## config.mk

```make
export PLATFORM = asap7
export DESIGN_NAME = id_ex_stage_ctl_flat
export DESIGN_NICKNAME = d
export VERILOG_FILES = /design/src/rtl/id_ex_stage_ctl_pkg.sv /design/src/rtl/id_ex_stage_ctl_if.sv /design/src/rtl/id_ex_stage_ctl_load_use_detect.sv /design/src/rtl/id_ex_stage_ctl.sv /design/src/flat_wrapper.sv
export SDC_FILE = /design/constraint.sdc
export NUM_CORES = 1
export LEC_CHECK = 0
export BUFFER_PORTS_ARGS = -buffer_cell BUFx2_ASAP7_75t_R
export CORE_ASPECT_RATIO = 1.1
export CORE_MARGIN = 1
export CORE_UTILIZATION = 25
export CORNER = TC
export DETAILED_ROUTE_END_ITERATION = 7
export HOLD_SLACK_MARGIN = 10.0
export PLACE_DENSITY_LB_ADDON = 0.2
export SYNTH_ARGS = -nofsm -noshare
export SYNTH_HDL_FRONTEND = slang
export SYNTH_HIERARCHICAL = 1
export SYNTH_MINIMUM_KEEP_SIZE = 0
export SYNTH_SLANG_ARGS = --single-unit
```

## constraint.sdc

```tcl
# times in ps, capacitances in fF
create_clock -name clock -period 500 [get_ports clock]
set_clock_uncertainty 15 [all_clocks]
set_input_delay 50 -clock clock [delete_from_list [all_inputs] [get_ports clock]]
set_output_delay 50 -clock clock [all_outputs]
set_load 3 [all_outputs]
```

## src/rtl/id_ex_stage_ctl_pkg.sv

```systemverilog
// Shared pipeline definitions: default datapath widths and the ID/EX control bundle.
// Latency: n/a (types and constants only).
// Backpressure: n/a.
package id_ex_stage_ctl_pkg;

  localparam int DATA_W  = 32;
  localparam int RADDR_W = 5;
  localparam int ALUOP_W = 4;
  localparam int MEMWE_W = 4;
  localparam int MEMRW_W = 2;

  // Control decoded in ID and consumed in EX/MEM/WB.
  typedef struct packed {
    logic [ALUOP_W-1:0] alu_op;
    logic               alu_src;
    logic               reg_dst;
    logic [MEMWE_W-1:0] mem_write;
    logic               mem_to_reg;
    logic               mem_read;
    logic [MEMRW_W-1:0] mem_read_width;
    logic               reg_write;
  } idex_ctl_t;

  localparam idex_ctl_t IDEX_CTL_NOP = '0;

  // An invalid slot must not have side effects: clear every flag that
  // writes state or steers the datapath, but keep the opcode-like fields.
  function automatic idex_ctl_t ctl_squash_flags(input idex_ctl_t c);
    idex_ctl_t r;
    r            = c;
    r.alu_src    = 1'b0;
    r.reg_dst    = 1'b0;
    r.mem_write  = '0;
    r.mem_to_reg = 1'b0;
    r.mem_read   = 1'b0;
    r.reg_write  = 1'b0;
    return r;
  endfunction

endpackage

```

## src/rtl/id_ex_stage_ctl_if.sv

```systemverilog
// ID/EX stage bus: ID-side fields and controls in, registered EX-side fields out.
// Latency: n/a (wiring only).
// Backpressure: hold freezes the stage; load_use_stall asks upstream to hold.
interface id_ex_stage_ctl_if #(
  parameter int DATA_W  = 32,
  parameter int RADDR_W = 5,
  parameter int ALUOP_W = 4,
  parameter int MEMWE_W = 4,
  parameter int MEMRW_W = 2,
  parameter int CNT_W   = 16
);
  import id_ex_stage_ctl_pkg::*;

  // stage controls
  logic               flush;
  logic               hold;
  logic               cnt_clear;
  // ID side
  logic               in_valid;
  logic [RADDR_W-1:0] rs, rt, rd;
  logic [ALUOP_W-1:0] alu_op;
  logic [DATA_W-1:0]  sig_ext, read_data1, read_data2;
  logic               alu_src, reg_dst, mem_to_reg, mem_read, reg_write;
  logic [MEMWE_W-1:0] mem_write;
  logic [MEMRW_W-1:0] mem_read_width;
  // EX side
  logic               valid_out;
  logic [RADDR_W-1:0] rs_out, rt_out, rd_out, dest_out;
  logic [ALUOP_W-1:0] alu_op_out;
  logic [DATA_W-1:0]  sig_ext_out, read_data1_out, read_data2_out;
  logic               alu_src_out, reg_dst_out, mem_to_reg_out, mem_read_out, reg_write_out;
  logic [MEMWE_W-1:0] mem_write_out;
  logic [MEMRW_W-1:0] mem_read_width_out;
  logic               load_use_stall;
  logic [CNT_W-1:0]   bubble_count;

  modport master (
    output flush, hold, cnt_clear, in_valid, rs, rt, rd, alu_op, sig_ext,
           read_data1, read_data2, alu_src, reg_dst, mem_to_reg, mem_read,
           reg_write, mem_write, mem_read_width,
    input  valid_out, rs_out, rt_out, rd_out, dest_out, alu_op_out, sig_ext_out,
           read_data1_out, read_data2_out, alu_src_out, reg_dst_out,
           mem_to_reg_out, mem_read_out, reg_write_out, mem_write_out,
           mem_read_width_out, load_use_stall, bubble_count
  );

  modport slave (
    input  flush, hold, cnt_clear, in_valid, rs, rt, rd, alu_op, sig_ext,
           read_data1, read_data2, alu_src, reg_dst, mem_to_reg, mem_read,
           reg_write, mem_write, mem_read_width,
    output valid_out, rs_out, rt_out, rd_out, dest_out, alu_op_out, sig_ext_out,
           read_data1_out, read_data2_out, alu_src_out, reg_dst_out,
           mem_to_reg_out, mem_read_out, reg_write_out, mem_write_out,
           mem_read_width_out, load_use_stall, bubble_count
  );

endinterface

```

## src/rtl/id_ex_stage_ctl_load_use_detect.sv

```systemverilog
// Load-use comparator: a valid load in EX whose destination is a source of the valid ID instruction.
// Latency: combinational.
// Backpressure: none; the result is the stall request itself.
module load_use_detect #(
  parameter int RADDR_W = 5
) (
  input  logic               ex_valid,
  input  logic               ex_mem_read,
  input  logic               ex_reg_write,
  input  logic [RADDR_W-1:0] ex_dest,
  input  logic               id_valid,
  input  logic [RADDR_W-1:0] id_rs,
  input  logic [RADDR_W-1:0] id_rt,
  output logic               stall
);
  import id_ex_stage_ctl_pkg::*;

  // Register 0 is hardwired, so a load targeting it never produces a dependency.
  always_comb begin
    stall = ex_valid & ex_mem_read & ex_reg_write & (ex_dest != '0) & id_valid &
            ((ex_dest == id_rs) | (ex_dest == id_rt));
  end

endmodule

```

## src/rtl/id_ex_stage_ctl.sv

```systemverilog
// ID/EX pipeline register with flush, hold, load-use bubble insertion and a saturating bubble counter.
// Latency: one cycle ID inputs to _out outputs; load_use_stall is combinational.
// Backpressure: hold freezes every register; a load-use hazard latches a bubble and raises load_use_stall.
module id_ex_stage_ctl #(
  parameter int DATA_W  = id_ex_stage_ctl_pkg::DATA_W,
  parameter int RADDR_W = id_ex_stage_ctl_pkg::RADDR_W,
  parameter int ALUOP_W = id_ex_stage_ctl_pkg::ALUOP_W,
  parameter int MEMWE_W = id_ex_stage_ctl_pkg::MEMWE_W,
  parameter int MEMRW_W = id_ex_stage_ctl_pkg::MEMRW_W,
  parameter int CNT_W   = 16
) (
  input  logic              clock,
  input  logic              reset,
  id_ex_stage_ctl_if.slave  bus
);
  import id_ex_stage_ctl_pkg::*;

  logic               valid_q, valid_d;
  logic [RADDR_W-1:0] dest_q, dest_d;
  logic [RADDR_W-1:0] rs_q, rs_d, rt_q, rt_d, rd_q, rd_d;
  logic [DATA_W-1:0]  sig_ext_q, sig_ext_d;
  logic [DATA_W-1:0]  rdata1_q, rdata1_d, rdata2_q, rdata2_d;
  idex_ctl_t          ctl_q, ctl_d, ctl_in;
  logic [CNT_W-1:0]   bubble_count_q, bubble_count_d;
  logic               stall;
  logic               bubble_take;

  load_use_detect #(.RADDR_W(RADDR_W)) u_load_use_detect (
    .ex_valid     (valid_q),
    .ex_mem_read  (ctl_q.mem_read),
    .ex_reg_write (ctl_q.reg_write),
    .ex_dest      (dest_q),
    .id_valid     (bus.in_valid),
    .id_rs        (bus.rs),
    .id_rt        (bus.rt),
    .stall        (stall)
  );

  // Pack the decoded ID control into the shared bundle.
  always_comb begin
    ctl_in                = IDEX_CTL_NOP;
    ctl_in.alu_op         = bus.alu_op;
    ctl_in.alu_src        = bus.alu_src;
    ctl_in.reg_dst        = bus.reg_dst;
    ctl_in.mem_write      = bus.mem_write;
    ctl_in.mem_to_reg     = bus.mem_to_reg;
    ctl_in.mem_read       = bus.mem_read;
    ctl_in.mem_read_width = bus.mem_read_width;
    ctl_in.reg_write      = bus.reg_write;
  end

  // Next register contents: flush beats hold beats bubble beats a normal load.
  always_comb begin
    valid_d   = valid_q;
    dest_d    = dest_q;
    rs_d      = rs_q;
    rt_d      = rt_q;
    rd_d      = rd_q;
    sig_ext_d = sig_ext_q;
    rdata1_d  = rdata1_q;
    rdata2_d  = rdata2_q;
    ctl_d     = ctl_q;
    if (bus.flush || (!bus.hold && stall)) begin
      valid_d   = 1'b0;
      dest_d    = '0;
      rs_d      = '0;
      rt_d      = '0;
      rd_d      = '0;
      sig_ext_d = '0;
      rdata1_d  = '0;
      rdata2_d  = '0;
      ctl_d     = IDEX_CTL_NOP;
    end else if (!bus.hold) begin
      valid_d   = bus.in_valid;
      dest_d    = bus.reg_dst ? bus.rd : bus.rt;
      rs_d      = bus.rs;
      rt_d      = bus.rt;
      rd_d      = bus.rd;
      sig_ext_d = bus.sig_ext;
      rdata1_d  = bus.read_data1;
      rdata2_d  = bus.read_data2;
      ctl_d     = bus.in_valid ? ctl_in : ctl_squash_flags(ctl_in);
    end
  end

  // Bubble counter: clear wins over increment, increment saturates at all-ones.
  always_comb begin
    bubble_take    = stall & ~bus.flush & ~bus.hold;
    bubble_count_d = bubble_count_q;
    if (bus.cnt_clear) begin
      bubble_count_d = '0;
    end else if (bubble_take && (bubble_count_q != {CNT_W{1'b1}})) begin
      bubble_count_d = bubble_count_q + 1'b1;
    end
  end

  // Pipeline register and counter state.
  always_ff @(posedge clock or posedge reset) begin
    if (reset) begin
      valid_q        <= 1'b0;
      dest_q         <= '0;
      rs_q           <= '0;
      rt_q           <= '0;
      rd_q           <= '0;
      sig_ext_q      <= '0;
      rdata1_q       <= '0;
      rdata2_q       <= '0;
      ctl_q          <= IDEX_CTL_NOP;
      bubble_count_q <= '0;
    end else begin
      valid_q        <= valid_d;
      dest_q         <= dest_d;
      rs_q           <= rs_d;
      rt_q           <= rt_d;
      rd_q           <= rd_d;
      sig_ext_q      <= sig_ext_d;
      rdata1_q       <= rdata1_d;
      rdata2_q       <= rdata2_d;
      ctl_q          <= ctl_d;
      bubble_count_q <= bubble_count_d;
    end
  end

  assign bus.valid_out          = valid_q;
  assign bus.dest_out           = dest_q;
  assign bus.rs_out             = rs_q;
  assign bus.rt_out             = rt_q;
  assign bus.rd_out             = rd_q;
  assign bus.sig_ext_out        = sig_ext_q;
  assign bus.read_data1_out     = rdata1_q;
  assign bus.read_data2_out     = rdata2_q;
  assign bus.alu_op_out         = ctl_q.alu_op;
  assign bus.alu_src_out        = ctl_q.alu_src;
  assign bus.reg_dst_out        = ctl_q.reg_dst;
  assign bus.mem_write_out      = ctl_q.mem_write;
  assign bus.mem_to_reg_out     = ctl_q.mem_to_reg;
  assign bus.mem_read_out       = ctl_q.mem_read;
  assign bus.mem_read_width_out = ctl_q.mem_read_width;
  assign bus.reg_write_out      = ctl_q.reg_write;
  assign bus.load_use_stall     = stall;
  assign bus.bubble_count       = bubble_count_q;

endmodule
```

## src/flat_wrapper.sv

```systemverilog
// flat-port wrapper written by rule: the top's interface ports become plain ports
module id_ex_stage_ctl_flat import id_ex_stage_ctl_pkg::*;
#(
  parameter int DATA_W  = id_ex_stage_ctl_pkg::DATA_W,
  parameter int RADDR_W = id_ex_stage_ctl_pkg::RADDR_W,
  parameter int ALUOP_W = id_ex_stage_ctl_pkg::ALUOP_W,
  parameter int MEMWE_W = id_ex_stage_ctl_pkg::MEMWE_W,
  parameter int MEMRW_W = id_ex_stage_ctl_pkg::MEMRW_W,
  parameter int CNT_W   = 16
)
  (clock, reset, bus_flush, bus_hold, bus_cnt_clear, bus_in_valid, bus_rs, bus_rt, bus_rd, bus_alu_op, bus_sig_ext, bus_read_data1, bus_read_data2, bus_alu_src, bus_reg_dst, bus_mem_to_reg, bus_mem_read, bus_reg_write, bus_mem_write, bus_mem_read_width, bus_valid_out, bus_rs_out, bus_rt_out, bus_rd_out, bus_dest_out, bus_alu_op_out, bus_sig_ext_out, bus_read_data1_out, bus_read_data2_out, bus_alu_src_out, bus_reg_dst_out, bus_mem_to_reg_out, bus_mem_read_out, bus_reg_write_out, bus_mem_write_out, bus_mem_read_width_out, bus_load_use_stall, bus_bubble_count);
  id_ex_stage_ctl_if #(.DATA_W(DATA_W), .RADDR_W(RADDR_W), .ALUOP_W(ALUOP_W), .MEMWE_W(MEMWE_W), .MEMRW_W(MEMRW_W), .CNT_W(CNT_W)) bus_i ();
  input  logic clock;
  input  logic reset;
  input wire logic [$bits(bus_i.flush)-1:0] bus_flush;
  input wire logic [$bits(bus_i.hold)-1:0] bus_hold;
  input wire logic [$bits(bus_i.cnt_clear)-1:0] bus_cnt_clear;
  input wire logic [$bits(bus_i.in_valid)-1:0] bus_in_valid;
  input wire logic [$bits(bus_i.rs)-1:0] bus_rs;
  input wire logic [$bits(bus_i.rt)-1:0] bus_rt;
  input wire logic [$bits(bus_i.rd)-1:0] bus_rd;
  input wire logic [$bits(bus_i.alu_op)-1:0] bus_alu_op;
  input wire logic [$bits(bus_i.sig_ext)-1:0] bus_sig_ext;
  input wire logic [$bits(bus_i.read_data1)-1:0] bus_read_data1;
  input wire logic [$bits(bus_i.read_data2)-1:0] bus_read_data2;
  input wire logic [$bits(bus_i.alu_src)-1:0] bus_alu_src;
  input wire logic [$bits(bus_i.reg_dst)-1:0] bus_reg_dst;
  input wire logic [$bits(bus_i.mem_to_reg)-1:0] bus_mem_to_reg;
  input wire logic [$bits(bus_i.mem_read)-1:0] bus_mem_read;
  input wire logic [$bits(bus_i.reg_write)-1:0] bus_reg_write;
  input wire logic [$bits(bus_i.mem_write)-1:0] bus_mem_write;
  input wire logic [$bits(bus_i.mem_read_width)-1:0] bus_mem_read_width;
  output wire logic [$bits(bus_i.valid_out)-1:0] bus_valid_out;
  output wire logic [$bits(bus_i.rs_out)-1:0] bus_rs_out;
  output wire logic [$bits(bus_i.rt_out)-1:0] bus_rt_out;
  output wire logic [$bits(bus_i.rd_out)-1:0] bus_rd_out;
  output wire logic [$bits(bus_i.dest_out)-1:0] bus_dest_out;
  output wire logic [$bits(bus_i.alu_op_out)-1:0] bus_alu_op_out;
  output wire logic [$bits(bus_i.sig_ext_out)-1:0] bus_sig_ext_out;
  output wire logic [$bits(bus_i.read_data1_out)-1:0] bus_read_data1_out;
  output wire logic [$bits(bus_i.read_data2_out)-1:0] bus_read_data2_out;
  output wire logic [$bits(bus_i.alu_src_out)-1:0] bus_alu_src_out;
  output wire logic [$bits(bus_i.reg_dst_out)-1:0] bus_reg_dst_out;
  output wire logic [$bits(bus_i.mem_to_reg_out)-1:0] bus_mem_to_reg_out;
  output wire logic [$bits(bus_i.mem_read_out)-1:0] bus_mem_read_out;
  output wire logic [$bits(bus_i.reg_write_out)-1:0] bus_reg_write_out;
  output wire logic [$bits(bus_i.mem_write_out)-1:0] bus_mem_write_out;
  output wire logic [$bits(bus_i.mem_read_width_out)-1:0] bus_mem_read_width_out;
  output wire logic [$bits(bus_i.load_use_stall)-1:0] bus_load_use_stall;
  output wire logic [$bits(bus_i.bubble_count)-1:0] bus_bubble_count;
  assign bus_i.flush = bus_flush;
  assign bus_i.hold = bus_hold;
  assign bus_i.cnt_clear = bus_cnt_clear;
  assign bus_i.in_valid = bus_in_valid;
  assign bus_i.rs = bus_rs;
  assign bus_i.rt = bus_rt;
  assign bus_i.rd = bus_rd;
  assign bus_i.alu_op = bus_alu_op;
  assign bus_i.sig_ext = bus_sig_ext;
  assign bus_i.read_data1 = bus_read_data1;
  assign bus_i.read_data2 = bus_read_data2;
  assign bus_i.alu_src = bus_alu_src;
  assign bus_i.reg_dst = bus_reg_dst;
  assign bus_i.mem_to_reg = bus_mem_to_reg;
  assign bus_i.mem_read = bus_mem_read;
  assign bus_i.reg_write = bus_reg_write;
  assign bus_i.mem_write = bus_mem_write;
  assign bus_i.mem_read_width = bus_mem_read_width;
  assign bus_valid_out = bus_i.valid_out;
  assign bus_rs_out = bus_i.rs_out;
  assign bus_rt_out = bus_i.rt_out;
  assign bus_rd_out = bus_i.rd_out;
  assign bus_dest_out = bus_i.dest_out;
  assign bus_alu_op_out = bus_i.alu_op_out;
  assign bus_sig_ext_out = bus_i.sig_ext_out;
  assign bus_read_data1_out = bus_i.read_data1_out;
  assign bus_read_data2_out = bus_i.read_data2_out;
  assign bus_alu_src_out = bus_i.alu_src_out;
  assign bus_reg_dst_out = bus_i.reg_dst_out;
  assign bus_mem_to_reg_out = bus_i.mem_to_reg_out;
  assign bus_mem_read_out = bus_i.mem_read_out;
  assign bus_reg_write_out = bus_i.reg_write_out;
  assign bus_mem_write_out = bus_i.mem_write_out;
  assign bus_mem_read_width_out = bus_i.mem_read_width_out;
  assign bus_load_use_stall = bus_i.load_use_stall;
  assign bus_bubble_count = bus_i.bubble_count;
  id_ex_stage_ctl #(.DATA_W(DATA_W), .RADDR_W(RADDR_W), .ALUOP_W(ALUOP_W), .MEMWE_W(MEMWE_W), .MEMRW_W(MEMRW_W), .CNT_W(CNT_W)) u_core (.clock(clock), .reset(reset), .bus(bus_i));
endmodule
```

# Word-level counts from Yosys, hierarchy flattened
# Cells that the tools add are included.
# Widths: inputs -> output; s select.
# word_totals
reg_bits	148
inputBits	132
output_inout_bits	149
wordCells	60
# classes
n_addsub	1
n_eq_ne	4
n_mux	22
bitwise	10
n_reduce_logical	6
# ops
operator	n
$mux 32	6
$mux 5	9
$mux 16	2
$mux 15	2
$add 16x1->16 const B	1
$ne 16x16->1 const B	1
$mux 11	1
$eq 5x5->1	2
$and 1x1->1	7
$reduce_bool 5->1	1
$logic_and 1x1->1	2
$mux 1	2
$ne 2x1->1 const B	1
$not 1->1	2
$reduce_bool 2->1	1
$logic_not 1->1	1
$logic_or 1x1->1	1
$or 1x1->1	1

# Longest topological paths before layout
# Gate-level depths: netlist (run 1).
# depth
depth_word	10
depth_mapped	9
depth_no_buf	9

# Cells and area by module
# Netlist (run 1), hierarchy kept.
# by_module_without_submodules
mod	instances	cells_each	area_each_um2	seq_area_each_um2
id_ex_stage_ctl	1	545	88.574	56.104
load_use_detect	1	15	2.522	0.000

# Least setup slack after synthesis (run 1)
# No wires, ideal clock.
# synth_timing
kind	reg2reg
from	reg u_core.dest_q[3] (netlist: u_core/bus.dest_out[3])
to	reg u_core.bubble_count_q[11] (netlist: u_core/bus.bubble_count[11])
setup_time_ps	20.3
arrival_ps	351.3
t_required_ps	464.7
path_slack_ps	113.4
stages_incl_launch_ff	10
n_path_buf	0
synth_period_minus_slack_ps	386.6
path_cell_list	DFFASRHQNx1 INVx1 OR5x1 AND5x1 OA21x2 INVx1 OR4x1 OR4x1 OAI21x1 AND3x2
# synth_between
elab_chain_len	8
word_cells_on_any_way	11
cone_classes	eq/ne (2); bitwise (6); reduce/logical (3)
# synth_lines
item	line	text
from (decl)	id_ex_stage_ctl.sv:19	logic [RADDR_W-1:0] dest_q, dest_d;
from (signal assigned)	id_ex_stage_ctl.sv:112	dest_q <= dest_d;
$reduce_bool 5->1	id_ex_stage_ctl_load_use_detect.sv:20	stall = ex_valid & ex_mem_read & ex_reg_write & (ex_dest != '0) & id_valid &
$and 1x1->1 (2 in a row)	id_ex_stage_ctl_load_use_detect.sv:20	
$and 1x1->1 (*)	id_ex_stage_ctl_load_use_detect.sv:20	
net bus_load_use_stall	flat_wrapper.sv:49	output wire logic [$bits(bus_i.load_use_stall)-1:0] bus_load_use_stall;
$and 1x1->1 (*) (2 in a row)	id_ex_stage_ctl.sv:88	bubble_take = stall & ~bus.flush & ~bus.hold;
$logic_and 1x1->1 (*)	id_ex_stage_ctl.sv:92	end else if (bubble_take && (bubble_count_q != {CNT_W{1'b1}})) begin
$reduce_bool 2->1 (no line) (*)	--	
to (signal assigned)	id_ex_stage_ctl.sv:120	bubble_count_q <= bubble_count_d;
to (decl)	id_ex_stage_ctl.sv:24	logic [CNT_W-1:0] bubble_count_q, bubble_count_d;
# The timed path passes the listed nets; every way through them passes the cells marked *.
# A chain may end at the register's enable or synchronous reset.

# Final worst setup path (run 1)
# layout_timing
from	reg u_core.dest_q[4] (netlist: u_core/bus.dest_out[4])
to	reg u_core.rdata2_q[21] (netlist: u_core/bus.read_data2_out[21])
# layout_between
elab_chain_len	7
word_cells_on_any_way	11
cone_classes	eq/ne (3); mux (1); bitwise (4); reduce/logical (3)
# layout_lines
item	line	text
$reduce_bool 5->1	id_ex_stage_ctl_load_use_detect.sv:20	
$and 1x1->1 (2 in a row)	id_ex_stage_ctl_load_use_detect.sv:20	
$and 1x1->1 (*)	id_ex_stage_ctl_load_use_detect.sv:20	
$logic_and 1x1->1 (*)	id_ex_stage_ctl.sv:63	if (bus.flush || (!bus.hold && stall)) begin
$logic_or 1x1->1 (*)	id_ex_stage_ctl.sv:63	
$ne 2x1->1 (no line) / $mux 32 (equally long branches)	--	
to (signal assigned)	id_ex_stage_ctl.sv:118	rdata2_q <= rdata2_d;
to (decl)	id_ex_stage_ctl.sv:22	logic [DATA_W-1:0] rdata1_q, rdata1_d, rdata2_q, rdata2_d;
# Mark *: on every way between the ends. The rest lies on a longest branch, timed or not.

==> results of run 1 <==
## stage by stage
step,instance area (sq um),utilization (%)
6_report,154,43.0
4_1_cts,142,39.6
2_1_floorplan,97.5,-
5_1_grt,154,43.0
3_5_place_dp,120,33.5
3_3_place_gp,120,33.5
## placed cells by master (no fill, tap or decap), types with 8 or more instances in the layout
cell type / synthesis / final
XNOR2x2: 17 / 17
BUFx10: 0 / 19
OR4x1: 8 / 8
BUFx2: 42 / 676
OAI21x1: 8 / 8
AO21x1: 8 / 8
AND2x2: 13 / 13
TIEHIx1: 1 / 148
AO32x1: 132 / 132
DFFASRHQNx1: 148 / 148
INVx1: 154 / 152
## final timing paths
check	from	endpoint	cells after the start
max reg2reg	u_core/bus.dest_out[4]$_DFFE_PP0P_	u_core/bus.read_data2_out[21]$_DFFE_PP0P_	8
min in group asynchronous	reset	u_core/bus.read_data2_out[30]$_DFFE_PP0P_	5
min reg2reg	u_core/bus.bubble_count[10]$_DFFE_PP0P_	u_core/bus.bubble_count[10]$_DFFE_PP0P_	1
min	bus_sig_ext[18]	u_core/bus.sig_ext_out[18]$_DFFE_PP0P_	5
max	u_core/bus.dest_out[4]$_DFFE_PP0P_	u_core/bus.read_data2_out[21]$_DFFE_PP0P_	8
max in group asynchronous	reset	u_core/bus.bubble_count[8]$_DFFE_PP0P_	6
## tightest hold or removal path, cell delays in order
cell and delay (ps):
BUFx2 15, BUFx2 17, BUFx2 17, AO32x1 18, BUFx2 18
## metal layers
layer | track usage, % | routed length, um
M2 | 16.3 | 1040
M3 | 13.4 | 1360
M4 | 4.19 | 343
M5 | 2.82 | 120
M6 | 0 | 0
M7 | 0 | 0
## repair_timing
action	in CTS	in global routing
gates resized for setup	0	0
hold buffers	228	167
endpoints found under the hold margin	207	133
## layout make-up
type,instances,area (sq um)
Tie cell,148,6.47
Timing Repair Buffer,682,50.1
Fill cell,1866,204
Inverter,154,6.79
Tap cell,146,4.26
Clock buffer,22,4.23
Sequential cell,148,56.1
Multi-Input combinational cell,214,25.0
Clock inverter,10,0.846
## flip-flops by register name, summed over array words and instances (netlist names), 2 cells and up
name                           cells
u_core/bus.read_data2_out         32
u_core/bus.mem_read_width_out      2
u_core/bus.rs_out                  5
u_core/bus.rd_out                  5
u_core/bus.alu_op_out              4
u_core/bus.mem_write_out           4
u_core/bus.sig_ext_out            32
u_core/bus.rt_out                  5
u_core/bus.read_data1_out         32
u_core/bus.bubble_count           16
u_core/bus.dest_out                5
## power by group through the flow
stage               combinational [mW]  clock [mW]  sequential [mW]
detailed placement               0.123           0            0.254
global placement                 0.123           0            0.254
finish                           0.176       0.329            0.249
global route                     0.185       0.348            0.249
floorplan                       0.0767           0            0.255
CTS                              0.153       0.337            0.249
## cells by family after synthesis
logic type	after synthesis	share of synthesized area (%)
and+or+nand+nor	43	4.88
buffers and inverters	197	10.9
DFF	148	61.6
AOI/OAI and AO/OA	154	19.6
other	1	0.0480
xor gates and xnor gates	17	2.99
==> impl_metrics.json, run 1 <==
{
  "drc": 0,
  "num-nets-final": 1497,
  "first_global_vias": 7670,
  "cp-start-kind": "register",
  "synth_top_area_share_pct": 61.6,
  "drv_cap": 0,
  "yosysMostFrequentCell": "INVx1",
  "io_pins": 281,
  "clkSinkCount": 148,
  "drv_slew": 22,
  "area_growth_pct": 68.8,
  "crit_chain": "INVx1, OR5x1, AND5x1, OA21x2, NOR2x1, BUFx6f, AO32x1, BUFx2",
  "io_buffers": 280,
  "p_leak_nw": 112,
  "post-dp-hpwl_um": 1790,
  "reg2reg_slack_ps": 89,
  "ant_nets": 0,
  "final_cells": 1524,
  "max_freq_mhz": 2440,
  "wl_um": 2860,
  "violations": "slew limit",
  "worst_setup_path_end_kind": "register",
  "drt_iter0_drc": 286,
  "htree_num_levels": 4,
  "power_mw": 0.755,
  "power_frac_seq_pct": 33.0,
  "ys_dominant_reg_cell": "DFFASRHQNx1",
  "p_per_area_nw_per_um2": 4910,
  "required_ps": 563,
  "rows": 73,
  "worstSkewPairLatency_ps": 86,
  "synthTopCellsByArea": "DFFASRHQNx1 62%, AO32x1 17%, INVx1 7.4%",
  "critPathMaxStageDelay_ps": 70,
  "worstPathArrival_ps": 473,
  "viasPerCell": 5.95,
  "synthCells": 560,
  "postCtsSetupRepairBufs": 0,
  "p_sw_mw": 0.240,
  "cts_tree": "done",
  "cp_slowest_cell": "AO32x1",
  "grt_pass1_wl_um": 4150,
  "cts_root_buffer": "BUFx4",
  "switching_share_pct": 31.8,
  "tightest_slew_ps": 336,
  "syn_avg_cell_area_sq_um": 0.163,
  "start_util_pct": 25.5,
  "fin_ws_ps": 89.4,
  "hold_viol_final": 0,
  "whs_ps": 16.8,
  "vias": 9069,
  "synth_common_cells": "154 x INVx1, 148 x DFFASRHQNx1, 132 x AO32x1",
  "crit_family": "compound AO/OA/AOI/OAI gates",
  "critPathMaxFanout": 132,
  "pwr-share-comb_pct": 23.3,
  "die-area_sq_um": 445,
  "grt_setup_unrepaired": "no",
  "grt_max_degree": 133,
  "hold_path.class": "in2reg",
  "wl_per_cell_um": 1.88,
  "setup_viol": 0,
  "yosysTopAreaCell": "DFFASRHQNx1",
  "clkTransAtPathRegs_ps": 18,
  "numCtsBuffers": 17,
  "yosys_warnings": 34,
  "fin_crit_sh_pct": 82.1,
  "yosys_register_bits": 148,
  "path_buf_inv": 3,
  "grt_usage_pct": 7.41,
  "drive_above_1_share_pct": 54.8,
  "pre_cts_slack_ps": 117,
  "synth_area_sq_um": 91.1,
  "clk_path_buf_depth": 2,
  "drtPass1Iterations": 4,
  "synth_cell_types": 23,
  "setup-tns-final_ps": 0,
  "min_period_ps": 411,
  "antennaDiodeCount": 0,
  "peakVddDrop_mv": 1.73,
  "fp.coreArea_sq_um": 358,
  "path_class": "reg2reg",
  "chipWidth_um": 20.2,
  "ys_seq_area_share_pct": 61.6,
  "slew_headroom_pct": -5.11,
  "async_flop_share_pct": 100,
  "power.internal_mw": 0.514,
  "grt_overflow": 0,
  "status": "complete, but fails checks",
  "die_y_um": 22.0,
  "routabilityCongestion": 0.551,
  "pwr-share-clk_pct": 43.6,
  "dp_cells": 1097
}
(Power assumes the default switching activity.)
==> inputs of run 2 (changes only) <==
clock period = 430 ps   (was 500 ps; I/O delays follow)
==> impl_metrics.json, run 2 (synthesis gave the netlist of run 1 again) <==
{
  "status": "finished clean",
  "drc": 0,
  "nFillCells": 1749,
  "min_period_ps": 397,
  "grt_max_degree": 133,
  "worstSkewPairLatency_ps": 86,
  "die-area_sq_um": 445,
  "final_common_cell": "BUFx2",
  "tightest_slew_ps": 293,
  "io_pins": 281,
  "r2r_end": "u_core/bus.read_data2_out[19]$_DFFE_PP0P_",
  "register_area_sq_um": 56.1,
  "setup_viol": 0,
  "wl_m2_um": 1110,
  "area_growth_pct": 77.3,
  "crit_start": "u_core/bus.dest_out[3]$_DFFE_PP0P_",
  "cp-start-kind": "register",
  "ff2ff_path_depth": 8,
  "fin_crit_sh_pct": 92.3,
  "first_global_vias": 7810,
  "grt_overflow": 0,
  "finish.instance_area_sq_um": 162,
  "clkTransAtPathRegs_ps": 16,
  "routabilityCongestion": 0.544,
  "layout_common_cells": "780 x BUFx2, 152 x INVx1, 148 x DFFASRHQNx1, 148 x TIEHIx1, 132 x AO32x1",
  "fin_ws_ps": 33.3,
  "m3_length_um": 1480,
  "max_freq_mhz": 2520,
  "die_y_um": 22.0,
  "num-nets-final": 1603,
  "drv_slew": 0,
  "pre_cts_slack_ps": 45.9,
  "multiInputGateArea_sq_um": 25.0,
  "wl_m4_um": 348,
  "path_class": "reg2reg",
  "p_leak_nw": 119,
  "routed.top_layer": "M5",
  "grt_usage_pct": 7.41,
  "wl_per_cell_um": 1.88,
  "drv_cap": 0,
  "clkSinkCount": 148,
  "peakVddDrop_mv": 2.08,
  "drtPass1Iterations": 4,
  "worstSetupEndpoint": "u_core/bus.read_data2_out[19]$_DFFE_PP0P_",
  "drt_iter0_drc": 255,
  "grt_setup_unrepaired": "no",
  "cts_root_buffer": "BUFx4",
  "p_per_area_nw_per_um2": 5520,
  "numCtsBuffers": 17,
  "reg2reg_slack_ps": 33,
  "clk_path_buf_depth": 2,
  "chipWidth_um": 20.2,
  "start_util_pct": 25.5,
  "wl_um": 3070,
  "critPathMaxFanout": 132,
  "slew_headroom_pct": 8.29,
  "io_buffers": 280,
  "power_mw": 0.892,
  "dpl-instance-area_sq_um": 120,
  "cts_tree": "done",
  "reg2reg_from": "u_core/bus.dest_out[3]$_DFFE_PP0P_",
  "viasPerCell": 5.86,
  "rows": 73,
  "ant_nets": 0,
  "hold_path.class": "in2reg",
  "setup-tns-final_ps": 0,
  "whs_ps": 15.5,
  "fp.coreArea_sq_um": 358,
  "required_ps": 494,
  "grt_pass1_wl_um": 4140,
  "antennaDiodeCount": 0,
  "vias": 9541,
  "post-dp-hpwl_um": 1780,
  "htree_num_levels": 4,
  "hold_viol_final": 0,
  "worstPathArrival_ps": 460,
  "postCtsSetupRepairBufs": 0,
  "worst_setup_path_end_kind": "register",
  "drive_above_1_share_pct": 58.0
}
[run 2: changes by cell type in the layout (fill, tap and decap cells not counted), sizes merged]
cell / delta
BUF: +105
[run 2: worst min path at each step]
stage	to	start	slack, ps	depth (start not counted)
after floorplan	u_core/bus.bubble_count[15]$_DFFE_PP0P_	bus_cnt_clear	23	1
after global placement	u_core/bus.bubble_count[15]$_DFFE_PP0P_	bus_cnt_clear	43	2
after detailed placement	u_core/bus.bubble_count[15]$_DFFE_PP0P_	bus_cnt_clear	44	2
after CTS	u_core/bus.sig_ext_out[6]$_DFFE_PP0P_	bus_sig_ext[6]	-45	2
after global routing	u_core/bus.mem_read_out$_DFFE_PP0P_	bus_mem_read	8	5
final	u_core/bus.reg_write_out$_DFFE_PP0P_	bus_reg_write	16	5
[run 2: per-layer routing]
metal	vias up	track usage [%]
M7	-	0
M6	0	0
M5	0	2.55
M4	155	4.56
M3	649	14.0
M2	5110	15.5
M1	3627	-
[run 2: stage by stage]
| step | utilization (%) | cells |
|---|---|---|
| floorplan | - | 707 |
| global placement | 33.6 | 1098 |
| detailed placement | 33.6 | 1098 |
| CTS | 39.6 | 1357 |
| global route | 45.2 | 1629 |
| finish | 45.2 | 1629 |
[run 2: where the power goes]
group	total (mW)	internal, mW	switching (mW)
clock network	0.380	0.210	0.170
logic	0.223	0.114	0.108
registers	0.290	0.284	0.00573
[run 2: repair_timing]
action / in CTS / in global routing
gates resized for setup: 0 / 0
hold buffers: 228 / 272
hold endpoints to repair: 209 / 194
[run 2: cell type report]
cell class              instances  area share [%]
inverters                     154            4.21
clock buffers                  21            2.57
flip-flops and latches        148            34.7
well taps                     146            2.64
multi-input cells             214            15.5
repair buffers                788            35.8
tie cells                     148            4.01
clock inverters                10           0.533
[run 2: worst max-delay path: stages, from the launching register on]
cell	delay [ps]
DFFASRHQNx1	56
INVx1	26
OR5x1	31
AND5x1	41
OA21x2	28
NOR2x1	15
BUFx10	34
AO32x1	67
BUFx2	21
==> inputs of run 3 (changes only) <==
PLACE_DENSITY = 0.55   (was default)
PLACE_DENSITY_LB_ADDON = default   (was 0.2)
==> impl_metrics.json, run 3 (synthesis gave the netlist of run 1 again) <==
{
  "status": "finished clean",
  "p_per_area_nw_per_um2": 5490,
  "power_mw": 0.886,
  "min_period_ps": 387,
  "clk_path_buf_depth": 2,
  "layout_common_cells": "782 x BUFx2, 152 x INVx1, 148 x DFFASRHQNx1, 148 x TIEHIx1, 132 x AO32x1",
  "nFillCells": 1677,
  "first_global_vias": 8025,
  "cts_tree": "done",
  "grt_pass1_wl_um": 4150,
  "worstSetupEndpoint": "u_core/bus.bubble_count[11]$_DFFE_PP0P_",
  "required_ps": 481,
  "start_util_pct": 25.5,
  "antennaDiodeCount": 0,
  "min-delay-start": "bus_hold",
  "critPathMaxFanout": 5,
  "num-nets-final": 1603,
  "grt_max_degree": 121,
  "fin_crit_sh_pct": 90.1,
  "peakVddDrop_mv": 2.63,
  "area_growth_pct": 77.2,
  "grt_usage_pct": 7.38,
  "cts_resized": 0,
  "r2r_end": "u_core/bus.bubble_count[11]$_DFFE_PP0P_",
  "p_leak_nw": 119,
  "setup_viol": 0,
  "hold_buffers": 228,
  "die_y_um": 22.0,
  "clkSinkCount": 148,
  "drv_cap": 0,
  "rows": 73,
  "postCtsSetupRepairBufs": 0,
  "setup-tns-final_ps": 0,
  "fp.coreArea_sq_um": 358,
  "grt_setup_unrepaired": "no",
  "worstPathArrival_ps": 438,
  "clkTransAtPathRegs_ps": 17,
  "cp-start-kind": "register",
  "hold_path.class": "in2reg",
  "vias": 9620,
  "slew_headroom_pct": 30.4,
  "drive_above_1_share_pct": 58.0,
  "viasPerCell": 5.90,
  "reg2reg_slack_ps": 43,
  "tightest_slew_ps": 223,
  "worstSkewPairLatency_ps": 87,
  "final_common_cell": "BUFx2",
  "drt_iter0_drc": 308,
  "cts_root_buffer": "BUFx4",
  "io_pins": 281,
  "worst_setup_path_end_kind": "register",
  "wl_per_cell_um": 1.87,
  "ant_nets": 0,
  "drc": 0,
  "drtPass1Iterations": 4,
  "grt_overflow": 0,
  "path_class": "reg2reg",
  "ff2ff_path_depth": 9,
  "chipWidth_um": 20.2,
  "numCtsBuffers": 17,
  "drv_slew": 0,
  "routabilityCongestion": 0.539,
  "reg2reg_from": "u_core/bus.dest_out[3]$_DFFE_PP0P_",
  "die-area_sq_um": 445,
  "wl_um": 3040,
  "io_buffers": 280,
  "max_freq_mhz": 2580,
  "hold_viol_final": 0,
  "post-dp-hpwl_um": 1810,
  "crit_start": "u_core/bus.dest_out[3]$_DFFE_PP0P_",
  "htree_num_levels": 4
}
## run 3: changes by cell type in the layout (fill, tap and decap cells not counted), sizes merged
| cell | before | now |
|---|---|---|
| BUF | 809 | 810 |
## run 3: layout make-up
class	instances	area, sq um	share of cell area (%)
inverter	154	6.79	4.21
tie	148	6.47	4.01
sequential	148	56.1	34.7
tap	146	4.26	2.64
multi-input combinational	214	25.0	15.5
clock inverter	10	0.875	0.542
clock buffer	22	4.10	2.54
timing repair buffer	788	57.9	35.8
## run 3: how the worst min path moves through the flow
stage | depth (start not counted) | endpoint | slack [ps]
finish | 4 | u_core/bus.valid_out$_DFFE_PP0P_ | 13
global route | 5 | u_core/bus.rs_out[0]$_DFFE_PP0P_ | 5
CTS | 2 | u_core/bus.read_data2_out[8]$_DFFE_PP0P_ | -46
detailed placement | 2 | u_core/bus.bubble_count[15]$_DFFE_PP0P_ | 42
global placement | 2 | u_core/bus.bubble_count[15]$_DFFE_PP0P_ | 42
floorplan | 1 | u_core/bus.bubble_count[15]$_DFFE_PP0P_ | 23
## run 3: layer usage
metal	vias to the layer above	share of wire, %	global-route usage [%]	wire (um)
M7	-	0	0	0
M6	0	0	0	0
M5	0	4.1	2.89	124
M4	165	12	3.90	376
M3	738	50	14.0	1510
M2	5089	34	15.6	1040
M1	3628	-	-	-
## run 3: per-stage QoR
step	setup WS, ps	util, %	hold WS, ps	instances	cell area (sq um)
2_1_floorplan	43.4	-	22.6	707	97.5
3_3_place_gp	46.5	33.6	42.0	1098	120
3_5_place_dp	44.7	33.6	41.7	1098	120
4_1_cts	41.6	39.6	-45.6	1358	142
5_1_grt	26.3	45.1	5.18	1630	161
6_report	42.5	45.1	12.7	1630	161
## run 3: where the power goes
group | switching (mW) | internal (mW)
combinational | 0.109 | 0.114
clock | 0.168 | 0.205
sequential | 0.00591 | 0.284
total | 0.283 | 0.603
## run 3: critical path, stage by stage, from the launching register on
cell and delay (ps):
DFFASRHQNx1 55, INVx1 26, OR5x1 31, AND5x1 41, OA21x2 28, INVx1 17, OR4x1 50, OR4x1 57
OAI21x1 17, AND3x2 30
